`src/rtl/reg_file_banked_if.sv`:
```
// rtl/reg_file_banked_if.sv - register-file control and read bus
// Control, select and read-back signals of the banked register file.
interface reg_file_banked_if #(
   parameter int WIDTH    = 8,
   parameter int NUM_REGS = 8,
   parameter int SEL_W    = 3
);
   logic [1:0]          FunSel;
   logic [NUM_REGS-1:0] RegSel;
   logic [WIDTH-1:0]    I;
   logic                Swap;
   logic [SEL_W-1:0]    O1Sel;
   logic [SEL_W-1:0]    O2Sel;
   logic [WIDTH-1:0]    O1;
   logic [WIDTH-1:0]    O2;
   logic [NUM_REGS-1:0] Zero;
   logic                Ovf;

   modport master (
      output FunSel, RegSel, I, Swap, O1Sel, O2Sel,
      input  O1, O2, Zero, Ovf
   );

   modport slave (
      input  FunSel, RegSel, I, Swap, O1Sel, O2Sel,
      output O1, O2, Zero, Ovf
   );
endinterface

```
`src/rtl/reg_file_banked.sv`:
```
// rtl/reg_file_banked.sv - parametrised register file with shadow bank swap
// Live bank feeds two combinational read ports; a swap exchanges live and shadow in one edge.
module reg_file_banked #(
   parameter int WIDTH    = 8,
   parameter int NUM_REGS = 8,
   parameter int SEL_W    = 3,
   parameter bit SATURATE = 1'b0
) (
   input  logic            CLK,
   input  logic            Reset_n,
   reg_file_banked_if.slave bus
);
   localparam logic [WIDTH-1:0] ALL_ONES = '1;
   localparam logic [WIDTH-1:0] ONE      = WIDTH'(1);

   logic [WIDTH-1:0]    live_q [NUM_REGS];
   logic [WIDTH-1:0]    live_d [NUM_REGS];
   logic [WIDTH-1:0]    shad_q [NUM_REGS];
   logic [WIDTH-1:0]    shad_d [NUM_REGS];
   logic                ovf_q;
   logic                ovf_d;
   logic [WIDTH-1:0]    o1;
   logic [WIDTH-1:0]    o2;
   logic [NUM_REGS-1:0] zero;

   always_comb begin
      live_d = live_q;
      shad_d = shad_q;
      ovf_d  = 1'b0;
      if (bus.Swap) begin
         // Swap wins outright: the write controls are dropped, and Ovf clears.
         live_d = shad_q;
         shad_d = live_q;
      end else begin
         for (int k = 0; k < NUM_REGS; k++) begin
            if (bus.RegSel[k]) begin
               case (bus.FunSel)
                  2'b10: live_d[k] = bus.I;
                  2'b11: live_d[k] = '0;
                  2'b01: begin
                     if (live_q[k] == ALL_ONES) begin
                        ovf_d     = 1'b1;
                        live_d[k] = SATURATE ? ALL_ONES : '0;
                     end else begin
                        live_d[k] = live_q[k] + ONE;
                     end
                  end
                  default: begin
                     if (live_q[k] == '0) begin
                        ovf_d     = 1'b1;
                        live_d[k] = SATURATE ? '0 : ALL_ONES;
                     end else begin
                        live_d[k] = live_q[k] - ONE;
                     end
                  end
               endcase
            end
         end
      end
   end

   always_ff @(posedge CLK or negedge Reset_n) begin
      if (!Reset_n) begin
         for (int k = 0; k < NUM_REGS; k++) begin
            live_q[k] <= '0;
            shad_q[k] <= '0;
         end
         ovf_q <= 1'b0;
      end else begin
         live_q <= live_d;
         shad_q <= shad_d;
         ovf_q  <= ovf_d;
      end
   end

   // Selects beyond NUM_REGS match no register and so read as zero.
   always_comb begin
      o1   = '0;
      o2   = '0;
      zero = '0;
      for (int k = 0; k < NUM_REGS; k++) begin
         if (bus.O1Sel == SEL_W'(k)) o1 = live_q[k];
         if (bus.O2Sel == SEL_W'(k)) o2 = live_q[k];
         zero[k] = (live_q[k] == '0);
      end
   end

   assign bus.O1   = o1;
   assign bus.O2   = o2;
   assign bus.Zero = zero;
   assign bus.Ovf  = ovf_q;
endmodule

```
`src/flat_wrapper.sv`:
```
// flat-port wrapper written by rule: the top's interface ports become plain ports
module reg_file_banked_flat 
#(
   parameter int WIDTH    = 8,
   parameter int NUM_REGS = 8,
   parameter int SEL_W    = 3,
   parameter bit SATURATE = 1'b0
)
  (CLK, Reset_n, bus_FunSel, bus_RegSel, bus_I, bus_Swap, bus_O1Sel, bus_O2Sel, bus_O1, bus_O2, bus_Zero, bus_Ovf);
  reg_file_banked_if #(.WIDTH(WIDTH), .NUM_REGS(NUM_REGS), .SEL_W(SEL_W)) bus_i ();
  input  logic CLK;
  input  logic Reset_n;
  input wire logic [$bits(bus_i.FunSel)-1:0] bus_FunSel;
  input wire logic [$bits(bus_i.RegSel)-1:0] bus_RegSel;
  input wire logic [$bits(bus_i.I)-1:0] bus_I;
  input wire logic [$bits(bus_i.Swap)-1:0] bus_Swap;
  input wire logic [$bits(bus_i.O1Sel)-1:0] bus_O1Sel;
  input wire logic [$bits(bus_i.O2Sel)-1:0] bus_O2Sel;
  output wire logic [$bits(bus_i.O1)-1:0] bus_O1;
  output wire logic [$bits(bus_i.O2)-1:0] bus_O2;
  output wire logic [$bits(bus_i.Zero)-1:0] bus_Zero;
  output wire logic [$bits(bus_i.Ovf)-1:0] bus_Ovf;
  assign bus_i.FunSel = bus_FunSel;
  assign bus_i.RegSel = bus_RegSel;
  assign bus_i.I = bus_I;
  assign bus_i.Swap = bus_Swap;
  assign bus_i.O1Sel = bus_O1Sel;
  assign bus_i.O2Sel = bus_O2Sel;
  assign bus_O1 = bus_i.O1;
  assign bus_O2 = bus_i.O2;
  assign bus_Zero = bus_i.Zero;
  assign bus_Ovf = bus_i.Ovf;
  reg_file_banked #(.WIDTH(WIDTH), .NUM_REGS(NUM_REGS), .SEL_W(SEL_W), .SATURATE(SATURATE)) u_core (.CLK(CLK), .Reset_n(Reset_n), .bus(bus_i));
endmodule
```
`config.mk`:
```
export PLATFORM = ihp-sg13g2
export DESIGN_NAME = reg_file_banked_flat
export DESIGN_NICKNAME = d
export VERILOG_FILES = /design/src/rtl/reg_file_banked_if.sv /design/src/rtl/reg_file_banked.sv /design/src/flat_wrapper.sv
export SDC_FILE = /design/constraint.sdc
export NUM_CORES = 1
export LEC_CHECK = 0
export BUFFER_PORTS_ARGS = -buffer_cell sg13g2_buf_4
export CAP_MARGIN = 20
export CORE_UTILIZATION = 33
export CTS_CLUSTER_DIAMETER = 40
export DETAILED_ROUTE_END_ITERATION = 7
export SETUP_SLACK_MARGIN = 0.1
export SKIP_LAST_GASP = 1
export SYNTH_ARGS = -nofsm -noshare
export SYNTH_HDL_FRONTEND = slang
export SYNTH_SLANG_ARGS = --single-unit
export TNS_END_PERCENT = 20
```
`constraint.sdc`:
```
create_clock -name CLK -period 1.2 [get_ports CLK]
set_clock_uncertainty 0.1 [all_clocks]
set_input_delay 0.06 -clock CLK [delete_from_list [all_inputs] [get_ports CLK]]
set_output_delay 0.06 -clock CLK [all_outputs]
set_load 0.01 [all_outputs]
```
`ihp-sg13g2_excerpts/config.mk`:
```
# Some lines of ihp-sg13g2/config.mk
# A value set with ?= is a default, which the design's own settings replace.
export DONT_USE_CELLS += \
sg13g2_lgcp_1 \
sg13g2_sighold \
sg13g2_slgcp_1 \
sg13g2_dfrbp_2
export IO_PLACER_V ?= Metal2
export IO_PLACER_H ?= Metal3
export MIN_ROUTING_LAYER    ?= Metal2
export MAX_ROUTING_LAYER    ?= Metal5
```
`ihp-sg13g2_excerpts/tech.lef`:
```
# Some lines of ihp-sg13g2/lef/sg13g2_tech.lef
LAYER Metal2
  TYPE ROUTING ;
  DIRECTION VERTICAL ;
  PITCH 0.48 ;
  WIDTH 0.20 ;
END Metal2
LAYER Metal3
  TYPE ROUTING ;
  DIRECTION HORIZONTAL ;
  PITCH 0.42 ;
  WIDTH 0.20 ;
END Metal3
LAYER Metal4
  TYPE ROUTING ;
  DIRECTION VERTICAL ;
  PITCH 0.48 ;
  WIDTH 0.20 ;
END Metal4
LAYER Metal5
  TYPE ROUTING ;
  DIRECTION HORIZONTAL ;
  PITCH 0.42 ;
  WIDTH 0.20 ;
END Metal5
# Some lines of ihp-sg13g2/lef/sg13g2_stdcell.lef
SITE CoreSite
  CLASS CORE ;
  SIZE 0.48 BY 3.78 ;
END CoreSite
```
`ihp-sg13g2_excerpts/setRC.tcl`:
```
# Some lines of ihp-sg13g2/setRC.tcl
# Resistance in kohm and capacitance in pF, per um of wire. Final timing uses extracted values instead.
set_layer_rc -layer Metal2 -resistance 2.53519E-03 -capacitance 1.69121E-04
set_layer_rc -layer Metal3 -resistance 1.54329E-03 -capacitance 1.82832E-04
set_layer_rc -layer Metal4 -resistance 6.31424E-04 -capacitance 1.66454E-04
set_layer_rc -layer Metal5 -resistance 6.84051E-04 -capacitance 8.57431E-05
set_wire_rc -signal -resistance 2.07259E-03 -capacitance 1.73072E-04
set_wire_rc -clock -resistance 2.48603E-03 -capacitance 1.44812E-04
```
`ihp-sg13g2_excerpts/cells.lib`:
```
/* An excerpt, not the whole library; the values are those that the flow read. It holds, for a
   selection of cell families, the type with the most total area after synthesis of run 1. Some
   cells of the worst setup path after synthesis of run 1 are included. Some of that path's arcs
   have their delay table, with only the index points near the path's slews and loads. Of an arc's
   conditions, only those that set its delay on the path are kept. The other tables are samples, cut
   to their first index points. Other cells, attributes and tables are omitted. */
/* ihp-sg13g2/lib/sg13g2_stdcell_typ_1p20V_25C.lib */
library (sg13g2_stdcell_typ_1p20V_25C) {
  delay_model : table_lookup;
  capacitive_load_unit (1,pf);
  leakage_power_unit : "1pW";
  time_unit : "1ns";
  voltage_unit : "1V";
  input_threshold_pct_fall : 50;
  input_threshold_pct_rise : 50;
  nom_temperature : 25;
  nom_voltage : 1.2;
  output_threshold_pct_fall : 50;
  output_threshold_pct_rise : 50;
  slew_lower_threshold_pct_fall : 20;
  slew_lower_threshold_pct_rise : 20;
  slew_upper_threshold_pct_fall : 80;
  slew_upper_threshold_pct_rise : 80;
  operating_conditions (sg13g2_stdcell_typ_1p20V_25C) {
    process : 1;
    temperature : 25;
    voltage : 1.2;
  }
  power_lut_template (POWER_7x7ds1) {
    variable_1 : input_transition_time;
    variable_2 : total_output_net_capacitance;
  }
  lu_table_template (TIMING_DELAY_7x7ds1) {
    variable_1 : input_net_transition;
    variable_2 : total_output_net_capacitance;
  }
  power_lut_template (passive_POWER_7x1ds1) {
    variable_1 : input_transition_time;
  }
  cell (sg13g2_a21o_1) {
    area : 12.7008;
    pin (X) {
      direction : "output";
      function : "((A1*A2)+B1)";
      timing () {
        related_pin : "B1";
        timing_sense : positive_unate;
        timing_type : combinational;
        when : "(A1 * !A2)";
        cell_fall (TIMING_DELAY_7x7ds1) {
          index_1 ("0.0186, 0.0966");
          index_2 ("0.001, 0.0234");
          values ( \
            "0.0901402, 0.154753", \
            "0.12255, 0.187535" \
          );
        }
      }
    }
    pin (A1) {
      direction : "input";
      capacitance : 0.00271758;
      rise_capacitance : 0.00270998;
      fall_capacitance : 0.00272519;
    }
    pin (A2) {
      direction : "input";
      capacitance : 0.00280734;
      rise_capacitance : 0.00285139;
      fall_capacitance : 0.00276328;
    }
    pin (B1) {
      direction : "input";
      capacitance : 0.00263163;
      rise_capacitance : 0.00269596;
      fall_capacitance : 0.00256731;
    }
  }
  cell (sg13g2_and4_1) {
    area : 14.5152;
    pin (X) {
      direction : "output";
      function : "(A*B*C*D)";
      timing () {
        related_pin : "C";
        timing_sense : positive_unate;
        timing_type : combinational;
        cell_rise (TIMING_DELAY_7x7ds1) {
          index_1 ("0.0186, 0.0966");
          index_2 ("0.001, 0.0234");
          values ( \
            "0.135677, 0.218892", \
            "0.163985, 0.247489" \
          );
        }
      }
    }
    pin (A) {
      direction : "input";
      capacitance : 0.00236977;
      rise_capacitance : 0.0023564;
      fall_capacitance : 0.00238314;
    }
    pin (B) {
      direction : "input";
      capacitance : 0.00249579;
      rise_capacitance : 0.00253026;
      fall_capacitance : 0.00246131;
    }
    pin (C) {
      direction : "input";
      capacitance : 0.00249119;
      rise_capacitance : 0.00253497;
      fall_capacitance : 0.00244741;
    }
    pin (D) {
      direction : "input";
      capacitance : 0.00249915;
      rise_capacitance : 0.00255237;
      fall_capacitance : 0.00244592;
    }
  }
  cell (sg13g2_buf_16) {
    area : 45.36;
    pin (X) {
      direction : "output";
      function : "A";
      timing () {
        related_pin : "A";
        timing_sense : positive_unate;
        timing_type : combinational;
        cell_rise (TIMING_DELAY_7x7ds1) {
          index_1 ("0.0186, 0.0966");
          index_2 ("0.001, 0.3744");
          values ( \
            "0.0559696, 0.129942", \
            "0.09361, 0.168776" \
          );
        }
      }
    }
    pin (A) {
      direction : "input";
      capacitance : 0.0170499;
      rise_capacitance : 0.0173358;
      fall_capacitance : 0.016764;
    }
  }
  cell (sg13g2_dfrbpq_1) {
    area : 48.9888;
    cell_leakage_power : 510.516;
    pin (Q) {
      direction : "output";
      function : "IQ";
      timing () {
        related_pin : "CLK";
        timing_sense : non_unate;
        timing_type : rising_edge;
        cell_rise (TIMING_DELAY_7x7ds1) {
          index_1 ("0.0186, 0.0966");
          index_2 ("0.001, 0.0234, 0.039");
          values ( \
            "0.156312, 0.221556, 0.264872", \
            "0.193883, 0.259702, 0.303134" \
          );
        }
      }
    }
    pin (CLK) {
      direction : "input";
      capacitance : 0.00276968;
      rise_capacitance : 0.00296935;
      fall_capacitance : 0.00253673;
      internal_power () {
        rise_power (passive_POWER_7x1ds1) {
          index_1 ("0.0186, 0.0966");
          values ( \
            "0.0110468, 0.0106605" \
          );
        }
      }
    }
    pin (D) {
      direction : "input";
      capacitance : 0.00141962;
      rise_capacitance : 0.00140953;
      fall_capacitance : 0.00142972;
    }
    pin (RESET_B) {
      direction : "input";
      capacitance : 0.00508666;
      rise_capacitance : 0.00509659;
      fall_capacitance : 0.00507838;
    }
    ff (IQ,IQN) {
      clear : "RESET_B'";
      clocked_on : "CLK";
      next_state : "D";
    }
  }
  cell (sg13g2_mux2_1) {
    area : 18.144;
    cell_leakage_power : 246.339;
    pin (X) {
      direction : "output";
      function : "(!S*A0)+(S*A1)";
      internal_power () {
        related_pin : "S";
        rise_power (POWER_7x7ds1) {
          index_1 ("0.0186, 0.0966");
          index_2 ("0.001, 0.0234, 0.039");
          values ( \
            "0.00907677, 0.00945737, 0.00948487", \
            "0.00898543, 0.00934673, 0.00940513" \
          );
        }
      }
    }
    pin (A0) {
      direction : "input";
      capacitance : 0.00278055;
      rise_capacitance : 0.00282301;
      fall_capacitance : 0.00273808;
    }
    pin (A1) {
      direction : "input";
      capacitance : 0.00288461;
      rise_capacitance : 0.0029269;
      fall_capacitance : 0.00284232;
    }
    pin (S) {
      direction : "input";
      capacitance : 0.00505031;
      rise_capacitance : 0.00509659;
      fall_capacitance : 0.00500403;
    }
  }
  cell (sg13g2_o21ai_1) {
    area : 9.072;
    cell_leakage_power : 126.64;
    pin (Y) {
      direction : "output";
      function : "!((A1+A2)*B1)";
    }
    pin (A1) {
      direction : "input";
      capacitance : 0.00337155;
      rise_capacitance : 0.00346418;
      fall_capacitance : 0.00327892;
    }
    pin (A2) {
      direction : "input";
      capacitance : 0.0033406;
      rise_capacitance : 0.00352754;
      fall_capacitance : 0.00315366;
    }
    pin (B1) {
      direction : "input";
      capacitance : 0.00320963;
      rise_capacitance : 0.00329962;
      fall_capacitance : 0.00311964;
    }
  }
}
```
# Cells and area after synthesis of run 1, for the excerpt's cell types
synth_cells_by_type:
  columns: ["lib_cell", "count", "total_area_um2"]
  rows:
  - ["dfrbpq_1", 129, 6319.6]
  - ["mux2_1", 94, 1705.5]
  - ["o21ai_1", 139, 1261.0]
  - ["a21o_1", 10, 127.0]
  - ["and4_1", 8, 116.1]
  - ["buf_16", 2, 90.7]
  - ["other types (34)", 705, 7496.0]
  - ["all cells", 1087, 17116.0]

# Slew, load and delay along the worst setup path after synthesis of run 1
# No wires, ideal clock.
synth_launch:
  path_type: "reg2reg"
  launch_clock_arrival_ns: 0.0000
synth_path_arcs:
  columns: ["lib_cell", "pins", "edge_in_out", "in_slew_ns", "output_load_pF", "cell_delay_ns", "t_out_ns"]
  rows:
  - ["dfrbpq_1", "CLK->Q", "rise->rise", 0.0000, 0.0173, 0.1948, 0.1948]
  - ["buf_16", "A->X", "rise->rise", 0.0798, 0.0290, 0.0911, 0.2860]
  - ["and2_2", "B->X", "rise->rise", 0.0240, 0.0056, 0.0966, 0.3826]
  - ["and4_1", "C->X", "rise->rise", 0.0310, 0.0087, 0.1688, 0.5514]
  - ["buf_8", "A->X", "rise->rise", 0.0606, 0.0128, 0.0809, 0.6323]
  - ["nand4_1", "C->Y", "rise->fall", 0.0221, 0.0024, 0.0918, 0.7242]
  - ["and4_1", "C->X", "fall->fall", 0.0698, 0.0026, 0.1026, 0.8267]
  - ["a21o_1", "B1->X", "fall->fall", 0.0233, 0.0030, 0.0977, 0.9244]
  - ["a221oi_1", "A2->Y", "fall->rise", 0.0278, 0.0014, 0.1258, 1.0503]
synth_capture:
  arrival_ns: 1.0503
  required_time_ns: 0.9607
  path_slack_ns: -0.0896

==> results of run 1 <==
==> worst paths after layout <==
path	endpoint	startpoint	slack [ns]	cells after the start
max	bus_O1[2]	u_core.live_q[26]$_DFFE_PN0P_	-0.22	6
min	u_core.live_q[29]$_DFFE_PN0P_	bus_I[5]	0.04	6
max reg2reg	u_core.live_q[62]$_DFFE_PN0P_	u_core.live_q[59]$_DFFE_PN0P_	-0.18	8
min reg2reg	u_core.live_q[51]$_DFFE_PN0P_	u_core.shad_q[51]$_DFFE_PN0P_	0.18	2
max in group asynchronous	u_core.shad_q[35]$_DFFE_PN0P_	Reset_n	0.32	4
min in group asynchronous	u_core.shad_q[56]$_DFFE_PN0P_	Reset_n	0.20	2
==> cells by family (layout without fill, tap and decap cells) <==
kind of cell / count (synthesis) / in the layout / share of synthesized area
DFF: 129 / 129 / 0.3692
buffers and inverters: 168 / 516 / 0.1060
and+or+nand+nor: 357 / 357 / 0.1884
AOI/OAI and AO/OA: 289 / 289 / 0.1679
muxes: 114 / 114 / 0.1431
xor gates and xnor gates: 30 / 30 / 0.02544
==> repair_timing <==
| item | CTS | global route |
|---|---|---|
| hold buffers | 14 | 0 |
| endpoints found under the hold margin | 48 | 0 |
| setup endpoints to repair | 72 | 120 |
| setup buffers | 25 | 25 |
| pin swaps | 14 | 39 |
| resized for setup | 104 | 98 |
==> stage by stage <==
step	power, uW	hold slack, ns	TNS [ns]	instances
floorplan	9933	0.05701	-0.02184	1087
global placement	10920	0.1729	-0.9587	1319
detailed placement	11010	0.1752	-1.629	1319
CTS	17180	0.007179	-7.236	1410
global route	18310	0.01033	-11.49	1435
finish	17650	0.03815	-6.115	1435
==> Yosys cell counts, drive strengths merged, types with 11 or more instances <==
cell      n  area share
buf     139       0.097
o21ai   139       0.074
dfrbpq  129        0.37
nand2   104       0.045
mux2     95        0.10
a21oi    86       0.047
nor2     65       0.028
nor2b    38       0.020
and2     31       0.017
a22oi    29       0.018
inv      29      0.0093
a221oi   25       0.021
nand3    25       0.013
nor4     20       0.020
mux4     19       0.042
xor2     19       0.016
nor3     18       0.010
nand2b   16      0.0085
nand4    13      0.0083
or2      11      0.0058
xnor2    11      0.0093
==> cell usage in the layout (no fill, tap or decap), types with 5 or more instances in the layout <==
cell type | netlist | routed
buf_1 | 61 | 227
o21ai_1 | 139 | 139
nand2_1 | 101 | 100
buf_8 | 23 | 94
mux2_1 | 94 | 87
dfrbpq_1 | 129 | 87
a21oi_1 | 81 | 78
buf_2 | 35 | 71
nor2_1 | 63 | 60
buf_4 | 18 | 60
dfrbpq_2 | 0 | 42
nor2b_1 | 37 | 36
a22oi_1 | 29 | 29
and2_1 | 30 | 26
inv_1 | 28 | 25
nand3_1 | 25 | 25
a221oi_1 | 25 | 25
buf_16 | 2 | 20
mux4_1 | 19 | 19
xor2_1 | 19 | 19
nor4_2 | 11 | 18
nand2b_1 | 16 | 16
nor3_1 | 16 | 14
dlygate4sd3_1 | 0 | 14
nand4_1 | 13 | 13
or2_1 | 11 | 11
xnor2_1 | 11 | 11
a21o_1 | 10 | 10
mux2_2 | 1 | 8
a21oi_2 | 5 | 8
and4_1 | 8 | 7
nor2_2 | 2 | 5
and2_2 | 1 | 5
==> tightest hold or removal path, delay by kind of cell <==
family / cells / cell delay [ns]
buffers and inverters: 2 / 0.15
AOI/OAI and AO/OA: 4 / 0.25
==> area by class of cell <==
cell class	instances	area, sq um
fill	3014	28390
multi-input combinational	790	9130
sequential	129	6396
timing repair buffer	435	4997
clock buffer	51	1519
inverter	29	199.6
clock inverter	1	5.443
==> sequential cells by signal (all words and copies together) (netlist names) <==
name and count:
u_core.bus.Ovf 1, u_core.live_q 64, u_core.shad_q 64
==> report_power, final <==
group / internal [uW] / switching [uW]
Sequential: 6990 / 467
Combinational: 2420 / 2110
Clock: 3970 / 1690
Total: 13400 / 4270
==> per-layer routing <==
layer | up-vias | global-route usage
Metal5 | - | 0.0006510
Metal4 | 10 | 0.005180
Metal3 | 458 | 0.1316
Metal2 | 4464 | 0.2111
Metal1 | 4639 | -
==> reports/qor.yml, run 1 <==
dpl_worst_slack_ns: -0.1435
cp-end-kind: "output pin"
rows: 59
utilization: 0.4394
yosys_warnings: 1
via_count: 9571
first_iter_violations: 792
io_pins: 52
fp.dieW_um: 262.8
finalNetCount: 1461
cp_num_buf_inv: 3
hp-class: "in2reg"
synthCells: 1087
hold_violations: 0
insertion_delay_ns: 0.38
max_slew_margin: 0.8913
syn_to_final_growth_pct: 29.97
period_needed_ns: 1.418
synth.avg_cell_area_sq_um: 15.75
startpoint_type: "flop"
synth_ff_type: "dfrbpq_1"
slowest_stage: "dfrbpq_1"
root_buffer: "buf_8"
slowest_delay_ns: 0.19
die_h_um: 262.8
dieArea_sq_um: 69040
timing.fmax_mhz: 705.3
clock_sinks: 129
grt_usage: 0.08507
slew_viol_final: 0
crit_path_frequent_cell: "buf_2"
wl_metal2_um: 22740
hpwl_um: 34270
maxCapViolations: 0
crit_chain: "buf_2, buf_2, mux2_1, a221oi_1, o21ai_1, buf_4"
drc: 0
routed_wl_um: 45480
grt_pass1_wl_um: 66930
power_density_nw_per_um2: 793.6
ys_ff_latch: 129
irDropWorstVdd_v: 0.02334
place.gp.congestion: 0.5157
status: "complete, but fails checks"
min_period_over_period: 1.182
synth_seq_area_share: 0.3692
routed_via_density: 6.670
antenna_cells: 0
initial_core_util: 0.3381
fanout_violations: 1
rsz0062_at_grt: "true"
antenna_found_initial: 0
syn_area_sq_um: 17120
firstDrtPassIters: 5
routed.top_layer: "Metal5"
grt_max_degree: 17
worst_pin_slew_ns: 0.2726
cts_max_path_buffers: 3
cts_tree: "done"
port_buffers: 51
synth_nets: 1114
crit_arrival_ns: 1.26
ys_types: 40
setup_viol: 64
drtAntennaViolNets: 0
routed-wl-metal3_um: 19350
final_area_sq_um: 22250
cts_buffers: 49
drive_gt1_frac: 0.2418
wl_per_cell_um: 31.69
dr_wl_metal4_um: 3242
core_area_sq_um: 50630
tap_cells: 0
grt_pass1_vias: 9229
worst_slack_ns: -0.2178
violations: "max-fanout violations, negative setup slack"
crit_type: "reg2out"
h-tree-depth: 5
critPathRequiredTime_ns: 1.04
dpl_cell_area_sq_um: 19020
cp_top_family: "buffers and inverters"
crit_path_max_fanout: 3
p_leak_uw: 1.957
clkSlewWorstSetupHoldPaths_ns: 0.02
grt_overflow: 0
Power figures use the tool's default switching activity.
==> run 2, diff against run 1 <==
--- a/config.mk
+++ b/config.mk
@@ -8,6 +8,7 @@
 export BUFFER_PORTS_ARGS = -buffer_cell sg13g2_buf_4
 export CAP_MARGIN = 20
 export CORE_UTILIZATION = 33
+export CTS_BUF_LIST = sg13g2_buf_16
 export CTS_CLUSTER_DIAMETER = 40
 export DETAILED_ROUTE_END_ITERATION = 7
 export SETUP_SLACK_MARGIN = 0.1
==> reports/qor.yml, run 2 (synthesis results as in run 1) <==
syn_to_final_growth_pct: 32.96
clkSlewWorstSetupHoldPaths_ns: 0.02
h-tree-depth: 5
worst_pin_slew_ns: 0.3057
die_h_um: 262.8
grt_pass1_wl_um: 66840
crit_start: "u_core.live_q[1]$_DFFE_PN0P_"
dieArea_sq_um: 69040
grt_max_degree: 17
firstDrtPassIters: 5
hold_violations: 0
critPathRequiredTime_ns: 1.04
routed_via_density: 6.699
routed-wl-metal3_um: 19410
hp-class: "in2reg"
grt_overflow: 0
dr_wl_metal4_um: 3561
finalNetCount: 1457
insertion_delay_ns: 0.29
cp-end-kind: "output pin"
drc: 0
rsz0062_at_grt: "true"
slew_viol_final: 0
utilization: 0.4495
multiInputGateArea_sq_um: 9119
crit_arrival_ns: 1.22
fillers: 2985
crit_path_frequent_cell: "buf_8"
setup_viol: 64
core_area_sq_um: 50630
routed_wl_um: 45820
initial_core_util: 0.3381
p_leak_uw: 1.939
crit_type: "reg2out"
place.gp.congestion: 0.5157
crit_path_max_fanout: 3
max_slew_margin: 0.8781
via_count: 9586
io_pins: 52
timing.fmax_mhz: 723.8
clock_sinks: 129
worst_slack_ns: -0.1816
cts_buffers: 49
cts_tree: "done"
root_buffer: "buf_16"
grt_pass1_vias: 9152
rows: 59
first_iter_violations: 704
drtAntennaViolNets: 0
period_needed_ns: 1.382
antenna_found_initial: 0
fp.dieW_um: 262.8
maxCapViolations: 0
final_cell_mix: "buf_1 (229), o21ai_1 (139), nand2_1 (100), mux2_1 (90), dfrbpq_1 (88)"
cts_max_path_buffers: 3
wl_metal2_um: 22700
fanout_violations: 1
hpwl_um: 34270
seq_area_sq_um: 6394
routed.top_layer: "Metal5"
worstHoldStart: "bus_Swap"
final_common_cell: "buf_1"
antenna_cells: 0
drive_gt1_frac: 0.2362
r2r_start: "u_core.live_q[1]$_DFFE_PN0P_"
power_density_nw_per_um2: 873.9
status: "complete, but fails checks"
port_buffers: 51
startpoint_type: "flop"
tap_cells: 0
wl_per_cell_um: 32.02
slowest_delay_ns: 0.19
irDropWorstVdd_v: 0.02102
crit_chain: "buf_8, buf_16, buf_8, buf_16, mux4_1, mux2_2, buf_8"
violations: "max-fanout violations, negative setup slack"
grt_usage: 0.08523
min_period_over_period: 1.151
holdWs_ns: 0.002647
slowest_stage: "mux4_1"
[run 2: critical path, delay by kind of cell, from the launching register on]
kind / cells / cell delay [ns]
buffers and inverters: 5 / 0.38
flip-flops: 1 / 0.18
multiplexers: 2 / 0.37
[run 2: layer usage]
layer   vias up  global-route usage
Metal3      458              0.1320
Metal1     4641                   -
Metal4       16            0.003995
Metal2     4471              0.2126
Metal5        -           0.0006510
[run 2: timing repair]
action,4_1_cts,5_1_grt
setup endpoints to repair,72,78
resized for setup,87,93
setup buffers,21,28
hold endpoints to repair,20,0
hold buffers,11,0
pin swaps,15,41
[run 2: final cells by class]
| class | count | share of cell area |
|---|---|---|
| multi-input cells | 790 | 0.4007 |
| repair buffers | 431 | 0.2111 |
| inverters | 29 | 0.008850 |
| flip-flops and latches | 129 | 0.2810 |
| clock inverters | 3 | 0.0007175 |
| clock buffers | 49 | 0.09766 |
[run 2: path summary, 6_finish.rpt]
path / endpoint / slack [ns] / cells past startpoint
max: bus_O2[1] / -0.18 / 7
min: u_core.live_q[17]$_DFFE_PN0P_ / 0.003 / 4
max reg2reg: u_core.live_q[3]$_DFFE_PN0P_ / -0.17 / 10
min reg2reg: u_core.live_q[18]$_DFFE_PN0P_ / 0.18 / 2
max in group asynchronous: u_core.shad_q[35]$_DFFE_PN0P_ / 0.23 / 4
min in group asynchronous: u_core.shad_q[56]$_DFFE_PN0P_ / 0.28 / 2
[run 2: through the flow]
step / power [uW] / setup TNS, ns / area (sq um) / setup WS, ns / std cells
detailed placement: 11010 / -1.629 / 19020 / -0.1435 / 1319
global placement: 10920 / -0.9587 / 19020 / -0.1158 / 1319
finish: 19890 / -4.623 / 22760 / -0.1816 / 1431
global route: 20530 / -9.891 / 22760 / -0.2514 / 1431
CTS: 19340 / -4.915 / 22000 / -0.2210 / 1403
floorplan: 9933 / -0.02184 / 17140 / -0.01507 / 1087
[run 2: power by group]
| part | switching (uW) | internal [uW] |
|---|---|---|
| combinational | 2120 | 2360 |
| clock | 2030 | 5910 |
| sequential | 465 | 7000 |
==> run 3, diff against run 2 <==
--- a/config.mk
+++ b/config.mk
@@ -11,6 +11,7 @@
 export CTS_BUF_LIST = sg13g2_buf_16
 export CTS_CLUSTER_DIAMETER = 40
 export DETAILED_ROUTE_END_ITERATION = 7
+export PLACE_DENSITY = 0.47
 export SETUP_SLACK_MARGIN = 0.1
 export SKIP_LAST_GASP = 1
 export SYNTH_ARGS = -nofsm -noshare
==> constraint.sdc (replaced) <==
create_clock -name CLK -period 1.2 [get_ports CLK]
set_clock_uncertainty 0.1 [all_clocks]
set_input_delay 0.12 -clock CLK [delete_from_list [all_inputs] [get_ports CLK]]
set_output_delay 0.12 -clock CLK [all_outputs]
set_load 0.01 [all_outputs]
==> reports/qor.yml, run 3 (synthesis results as in run 1) <==
status: "complete, but fails checks"
violations: "max-fanout violations, negative setup slack"
finalNetCount: 1477
dieArea_sq_um: 69040
cts_buffers: 49
crit_path_max_fanout: 2
pwr-share-seq: 0.375
io_pins: 52
setup_viol: 69
antenna_cells: 0
r2r_start: "u_core.live_q[4]$_DFFE_PN0P_"
dpl_worst_slack_ns: -0.1755
dr_wl_metal4_um: 1589
post-place-cells: 1349
drive_gt1_frac: 0.2445
slowest_delay_ns: 0.23
hpwl_um: 37190
dpl_cell_area_sq_um: 19410
drc: 0
cp-end-kind: "flop"
firstDrtPassIters: 5
grt_overflow: 0
rr_worst_depth: 8
power_density_nw_per_um2: 863.2
port_buffers: 51
irDropWorstVdd_v: 0.01778
root_buffer: "buf_16"
clock_sinks: 129
switching_share: 0.2305
max_slew_margin: 0.8908
holdPathEnd: "u_core.bus.Ovf$_DFF_PN0_"
grt_usage: 0.09169
routed_via_density: 6.424
holdWs_ns: 0.03352
worst_slack_ns: -0.2181
final_cell_mix: "buf_1 (236), o21ai_1 (139), nand2_1 (100), mux2_1 (92), dfrbpq_1 (82)"
comb_power_share: 0.227
crit_chain: "or4_1, nor4_2, buf_1, buf_2, buf_1, a22oi_1, a21o_1, a221oi_1"
grt_max_degree: 17
critPathRequiredTime_ns: 1.23
hp-class: "in2reg"
hold_depth: 4
die_h_um: 262.8
rsz0062_at_grt: "true"
clkSlewWorstSetupHoldPaths_ns: 0.02
hold_violations: 0
cts_max_path_buffers: 3
min_period_over_period: 1.182
core_area_sq_um: 50630
wl_per_cell_um: 32.83
first_iter_violations: 502
crit_type: "reg2reg"
regToRegSetupSlack_ns: -0.22
routed_wl_um: 47660
crit_path_frequent_cell: "buf_1"
syn_to_final_growth_pct: 34.98
utilization: 0.4563
crit_arrival_ns: 1.45
rows: 59
p_leak_uw: 1.921
startpoint_type: "flop"
maxCapViolations: 0
h-tree-depth: 5
power_frac_clock: 0.398
fanout_violations: 1
via_count: 9327
final_cells: 1452
drtAntennaViolNets: 0
wl_metal2_um: 24200
slew_viol_final: 0
rr_endpoint: "u_core.bus.Ovf$_DFF_PN0_"
final_area_sq_um: 23100
switchingPower_uw: 4597
tap_cells: 0
final_common_cell: "buf_1"
worst_pin_slew_ns: 0.2739
timing.fmax_mhz: 705.2
routed.top_layer: "Metal5"
period_needed_ns: 1.418
insertion_delay_ns: 0.29
cp_num_buf_inv: 3
initial_core_util: 0.3381
cp_top_family: "compound AO/OA/AOI/OAI gates"
fp.dieW_um: 262.8
grt_pass1_vias: 9677
place.gp.congestion: 0.4927
slowest_stage: "or4_1"
worstHoldStart: "bus_RegSel[2]"
cts_tree: "done"
routed-wl-metal3_um: 21840
antenna_found_initial: 0
p_int_uw: 15350
grt_pass1_wl_um: 71220
-- run 3: worst max-delay path by stage --
stage,start,to,slack [ns],cells past startpoint
floorplan,u_core.live_q[3]$_DFFE_PN0P_,u_core.live_q[7]$_DFFE_PN0P_,-0.02,7
global placement,bus_FunSel[1],u_core.live_q[26]$_DFFE_PN0P_,-0.17,7
detailed placement,u_core.live_q[59]$_DFFE_PN0P_,u_core.bus.Ovf$_DFF_PN0_,-0.18,7
CTS,u_core.live_q[4]$_DFFE_PN0P_,u_core.bus.Ovf$_DFF_PN0_,-0.26,8
global route,u_core.live_q[4]$_DFFE_PN0P_,u_core.bus.Ovf$_DFF_PN0_,-0.32,8
finish,u_core.live_q[4]$_DFFE_PN0P_,u_core.bus.Ovf$_DFF_PN0_,-0.22,8
-- run 3: per-stage QoR --
stage	setup TNS, ns	total power (uW)
finish	-6.043	19940
global route	-12.16	20680
CTS	-6.703	19740
detailed placement	-3.645	11120
global placement	-3.724	11090
floorplan	-0.02184	9933
-- run 3: repair_timing --
item,4_1_cts,5_1_grt
setup buffers,37,9
resized for setup,136,59
pin swaps,15,19
hold buffers,4,0
setup endpoints to repair,77,79
endpoints found under the hold margin,4,0
-- run 3: cell type report --
class / instances / area (sq um)
inverters: 29 / 183.3
flip-flops and latches: 129 / 6405
clock buffers: 49 / 2223
clock inverters: 4 / 21.77
fillers: 3002 / 27530
multi-input cells: 790 / 9074
repair buffers: 451 / 5198
-- run 3: worst min-delay path: stages --
cell	delay [ns]
buf_4	0.08
nor4_1	0.06
nand2_1	0.04
a221oi_1	0.07
-- run 3: per-layer routing --
metal,vias up,GRT usage
Metal1,4670,-
Metal2,4415,0.2160
Metal3,239,0.1543
Metal4,3,0.002309
Metal5,-,0
-- run 3: power by group through the flow --
stage / Sequential (uW) / Combinational [uW] / Clock, uW
finish: 7470 / 4530 / 7950
global route: 7550 / 4910 / 8220
CTS: 7430 / 4310 / 7990
detailed placement: 7400 / 3720 / 0
global placement: 7390 / 3700 / 0
floorplan: 7170 / 2770 / 0
